$ cat src/rtl/music_pkg.sv
// Shared song-entry layout, scheduler states and default sizing for the chord scheduler.
// ROM entry = {wait flag, note, duration}; address = {song, entry index}.
package music_pkg;

  localparam int ENTRY_W        = 13;
  localparam int NOTE_W         = 6;
  localparam int DUR_W          = 6;
  localparam int SONG_W         = 2;
  localparam int ADDR_W         = 7;
  localparam int IDX_W          = ADDR_W - SONG_W;
  localparam int MAX_VOICES_DEF = 3;
  localparam int SONG_LEN_DEF   = 32;

  typedef struct packed {
    logic              wt;
    logic [NOTE_W-1:0] note;
    logic [DUR_W-1:0]  dur;
  } entry_t;

  typedef enum logic [2:0] {
    IDLE,
    FETCH,
    READ,
    EXEC,
    WAIT_BEATS,
    DONE
  } state_e;

endpackage

$ cat src/rtl/chord_scheduler.sv
// Walks a song in external ROM, issuing notes to the chords block and pacing waits on beat pulses.
// play=0 freezes everything; start always (re)launches the selected song from entry 0.
module chord_scheduler
  import music_pkg::*;
#(
  parameter int MAX_VOICES = MAX_VOICES_DEF,
  parameter int SONG_LEN   = SONG_LEN_DEF
) (
  input  logic               clk,
  input  logic               reset,
  input  logic               play,
  input  logic [SONG_W-1:0]  song_sel,
  input  logic               start,
  input  logic               beat,
  output logic [ADDR_W-1:0]  rom_addr,
  input  logic [ENTRY_W-1:0] rom_data,
  output logic [NOTE_W-1:0]  note,
  output logic [DUR_W-1:0]   duration,
  output logic               new_note,
  output logic               song_done,
  output logic               busy,
  output logic               voice_overflow
);

  localparam int VC_W = $clog2(MAX_VOICES + 1);

  state_e             state_q, state_d;
  logic [SONG_W-1:0]  song_q, song_d;
  logic [IDX_W-1:0]   idx_q, idx_d, idx_inc;
  logic [VC_W-1:0]    voices_q, voices_d;
  logic               ovf_q, ovf_d;
  logic [DUR_W-1:0]   cnt_q, cnt_d;
  logic [NOTE_W-1:0]  note_q, note_d;
  logic [DUR_W-1:0]   dur_q, dur_d;
  logic               new_note_q, new_note_d;

  entry_t entry;
  logic   entry_end;
  logic   last_idx;

  assign entry     = rom_data;
  assign entry_end = (rom_data == '0);
  assign last_idx  = (idx_q == IDX_W'(SONG_LEN - 1));
  assign idx_inc   = last_idx ? '0 : idx_q + IDX_W'(1);

  always_ff @(posedge clk or negedge reset) begin
    if (!reset) begin
      state_q    <= IDLE;
      song_q     <= '0;
      idx_q      <= '0;
      voices_q   <= '0;
      ovf_q      <= 1'b0;
      cnt_q      <= '0;
      note_q     <= '0;
      dur_q      <= '0;
      new_note_q <= 1'b0;
    end else begin
      state_q    <= state_d;
      song_q     <= song_d;
      idx_q      <= idx_d;
      voices_q   <= voices_d;
      ovf_q      <= ovf_d;
      cnt_q      <= cnt_d;
      note_q     <= note_d;
      dur_q      <= dur_d;
      new_note_q <= new_note_d;
    end
  end

  // The index has already advanced past the last entry when waiting, so idx 0 here means the song wrapped.
  always_comb begin
    state_d = state_q;
    if (start) begin
      state_d = FETCH;
    end else if (play) begin
      unique case (state_q)
        IDLE:  state_d = IDLE;
        FETCH: state_d = READ;
        READ:  state_d = EXEC;
        EXEC: begin
          if (entry_end) begin
            state_d = DONE;
          end else if (entry.wt && (entry.dur != '0)) begin
            state_d = WAIT_BEATS;
          end else begin
            state_d = last_idx ? DONE : FETCH;
          end
        end
        WAIT_BEATS: begin
          if (beat && (cnt_q == DUR_W'(1))) begin
            state_d = (idx_q == '0) ? DONE : FETCH;
          end
        end
        DONE:    state_d = IDLE;
        default: state_d = IDLE;
      endcase
    end
  end

  always_comb begin
    song_d     = song_q;
    idx_d      = idx_q;
    voices_d   = voices_q;
    ovf_d      = ovf_q;
    cnt_d      = cnt_q;
    note_d     = note_q;
    dur_d      = dur_q;
    new_note_d = new_note_q;
    if (start) begin
      song_d     = song_sel;
      idx_d      = '0;
      voices_d   = '0;
      ovf_d      = 1'b0;
      cnt_d      = '0;
      new_note_d = 1'b0;
    end else if (play) begin
      new_note_d = 1'b0;
      if (state_q == EXEC && !entry_end) begin
        idx_d = idx_inc;
        if (entry.wt) begin
          cnt_d    = entry.dur;
          voices_d = '0;
        end else if (entry.note != '0) begin
          if (voices_q < VC_W'(MAX_VOICES)) begin
            note_d     = entry.note;
            dur_d      = entry.dur;
            new_note_d = 1'b1;
            voices_d   = voices_q + VC_W'(1);
          end else begin
            ovf_d = 1'b1;
          end
        end
      end else if (state_q == WAIT_BEATS && beat) begin
        cnt_d = cnt_q - DUR_W'(1);
      end
    end
  end

  // Pulses are suppressed while paused; a pending new_note is released when play returns.
  assign new_note       = new_note_q & play;
  assign song_done      = (state_q == DONE) & play;
  assign busy           = (state_q != IDLE);
  assign rom_addr       = {song_q, idx_q};
  assign note           = note_q;
  assign duration       = dur_q;
  assign voice_overflow = ovf_q;

endmodule
$ cat config.mk
export PLATFORM = asap7
export DESIGN_NAME = chord_scheduler
export DESIGN_NICKNAME = d
export VERILOG_FILES = /design/src/rtl/music_pkg.sv /design/src/rtl/chord_scheduler.sv
export SDC_FILE = /design/constraint.sdc
export NUM_CORES = 1
export LEC_CHECK = 0
export BUFFER_PORTS_ARGS = -buffer_cell BUFx2_ASAP7_75t_R
export CELL_PAD_IN_SITES_DETAIL_PLACEMENT = 0
export CELL_PAD_IN_SITES_GLOBAL_PLACEMENT = 1
export CORE_MARGIN = 2
export CORE_UTILIZATION = 47
export CORNER = TC
export CTS_CLUSTER_SIZE = 20
export DETAILED_ROUTE_END_ITERATION = 12
export PLACE_DENSITY_LB_ADDON = 0.1
export SYNTH_ARGS = -nofsm -noshare
export SYNTH_HDL_FRONTEND = slang
export SYNTH_SLANG_ARGS = --single-unit
$ cat constraint.sdc
# times in ps, capacitances in fF
create_clock -name clk -period 775 [get_ports clk]
set_input_delay 193.75 -clock clk [delete_from_list [all_inputs] [get_ports clk]]
set_output_delay 193.75 -clock clk [all_outputs]
set_load 0.5 [all_outputs]
==> metrics.yaml <==
clock_tree:
  clock-sinks: 32
  clock_path_buffers: 2
  cts_root_buffer: "BUFx2"
  path_clk_slew_ps: 32
  cts_setup_buffers: 0
  htreeDepth: 2
  cts_resized: 0
  worstSkewPairLatency_ps: 52
  tritoncts: "done"
  holdBufCountCts: 0
  cts_made_buffers: 5
global_route:
  gr-total-overflow: 0
  grt_pass1_vias: 1883
  grt_pass1_wl_um: 921
  grt_max_degree: 33
  grt_usage_pct: 5.147
synthesis:
  yosys-top-cells-area: "DFFASRHQNx1 (44%), AO21x1 (7.0%), INVx1 (5.1%)"
  ys_ff_latch: 32
  yosys-top-cells-count: "DFFASRHQNx1 (32), INVx1 (32), AO21x1 (22)"
  synth_compound_area_share_pct: 21.04
  synthesis.area_sq_um: 27.31
  synth_xor_area_share_pct: 2.936
  synth.largest_area_cell: "DFFASRHQNx1"
  ys_types: 26
  synth_comb_area_leader: "simple AND/OR/NAND/NOR gates"
  synth_top_area_share_pct: 44.42
  ys_seq_area_share_pct: 44.42
  yosys.area_share.adder_pct: 0
  syn_area_per_cell_sq_um: 0.1339
  ys_async_sr_fraction_pct: 100.0
  postSynthCellCount: 204
  yosys_warnings: 1
  synthSimpleGateAreaFrac_pct: 22.85
  ys.flop_type: "DFFASRHQNx1"
job:
  max_cap_violations: 0
sta:
  fmax_mhz: 2143
  slew_viol_final: 0
  hold_viol_final: 0
  finalSetupTns_ps: 0
  min_period_ps: 466.6
  rsz0062_at_grt: "false"
  clock_skew_ps: 5.290
  setup_violations: 0
  slew_headroom_pct: 55.85
  min_period_over_period_pct: 60.21
  tightest_slew_ps: 141.3
pwr:
  ir_drop_v: 0.001007
  power_leakage_nw: 22.75
  power_density_nw_per_um2: 5001
drt:
  via_count: 2024
  drtIter0Drc: 46
  ant_nets: 0
  wl_um: 563
  via_per_inst: 6.171
  first_pass_iters: 3
  routedWlPerCell_um: 1.716
  drc_errors: 0
setup_path:
  arrival_ps: 273
  cp_slowest_stage_delay_ps: 33
  required_ps: 581
  critical-path-slowest-cell: "AND4x1"
  r2r_setup_slack_ps: 422
  path_class: "in -> out"
  timing.rr.end: "note[1]$_DFFE_PN0P_"
  startpoint_type: "primary input"
  end_kind: "output pin"
  reg2regPathDepth: 5
  crit_top_cell: "BUFx2"
  cpLargestDelayFamily: "buffers and inverters"
  crit_chain: "BUFx2, AND4x1, BUFx2"
  rr_startpoint: "state_q[1]$_DFFE_PN0P_"
  cp_max_fo: 8
  crit_buf_inv: 2
die:
  die_x_um: 11.62
  rows: 27
  initial_core_util_pct: 49.55
  ios: 43
  core_sq_um: 55.11
  die_area_sq_um: 135.1
  die_h_um: 11.62
outcome:
  outcome: "completed"
final_layout:
  nets: 293
  diodes: 0
  syn_to_final_growth_pct: 21.14
  drive_gt1_share_pct: 34.67
  utilization_pct: 60.03
worst_hold_path:
  min_to: "new_note_q$_DFFE_PN0P_"
  hold_class: "reg -> reg"
  hold_depth: 1
  worstHoldStart: "new_note_q$_DFFE_PN0P_"
placed_design:
  gp_congestion: 0.5343
  io_buffers: 42
  hpwlAfterDp_um: 436
[logic make-up (layout without fill, tap and decap cells)]
family          after synthesis  count (layout)
flops                        32              32
other cells                   1              32
xor+xnor                      5               5
compound gates               55              55
simple gates                 68              68
buf+inv                      43              82
[worst max path at each step]
stage | from | endpoint | slack [ps] | depth (start not counted)
6_report | play | song_done | 308 | 3
5_1_grt | play | song_done | 306 | 3
4_1_cts | play | song_done | 308 | 3
3_5_place_dp | rom_data[9] | note[5]$_DFFE_PN0P_ | 306 | 6
3_3_place_gp | play | song_done | 307 | 3
2_1_floorplan | play | song_done | 332 | 2
[sequential cells by signal, indices dropped and copies added (netlist names)]
signal	count
idx_q	5
state_q	3
duration	6
voice_overflow	1
voices_q	2
song_q	2
cnt_q	6
new_note_q	1
note	6
[final cells by class]
type	count	area (sq um)
fillers	335	22.03
multi-input cells	128	12.79
flip-flops and latches	32	12.13
repair buffers	42	3.062
well taps	54	1.575
inverters	32	1.400
tie cells	32	1.400
clock buffers	6	0.5686
clock inverters	2	0.1604
[placed cells by master, fill, tap and decap left out]
master       instances
BUFx2               47
INVx1               32
DFFASRHQNx1         32
TIEHIx1             32
AO21x1              22
AND2x2              15
AND3x1              10
NOR2x1               9
OA211x2              8
OR4x1                7
OR3x1                7
AND4x1               6
AOI21x1              6
AO21x2               6
OR2x2                6
OAI21x1              5
OA21x2               4
NAND2x1              4
XNOR2x2              4
AND5x1               3
AO22x1               2
OR3x2                1
AOI22x1              1
XOR2x2               1
AOI211x1             1
INVx4                1
INVx3                1
BUFx10               1
[per-stage QoR]
stage          power (mW)  area, sq um  hold WS, ps  std cells  worst slack (ps)
5_1_grt            0.1722        33.08        57.47        328             305.7
4_1_cts            0.1665        33.08        55.39        328             307.7
2_1_floorplan      0.1202        28.66        55.05        235             331.7
6_report           0.1654        33.08        56.00        328             308.4
3_3_place_gp       0.1356        32.35        56.92        320             307.3
3_5_place_dp       0.1360        32.35        57.18        320             306.1
[layer usage]
layer / vias up / wire (um) / GRT usage, %
M4: 31 / 55 / 2.143
M7: - / 0 / 0
M3: 115 / 263 / 10.10
M6: 0 / 0 / 0
M5: 0 / 31 / 1.960
M2: 1085 / 213 / 10.94
M1: 793 / - / -
[power breakdown]
part           internal [mW]  leakage (nW)  total [mW]  switching, mW
registers             0.0555          5.00      0.0664         0.0108
clock network         0.0131         0.827      0.0310         0.0179
logic                 0.0408          16.9      0.0681         0.0273
total                  0.109          22.7       0.165         0.0560
No activity file was read; power rests on OpenSTA's default activity.
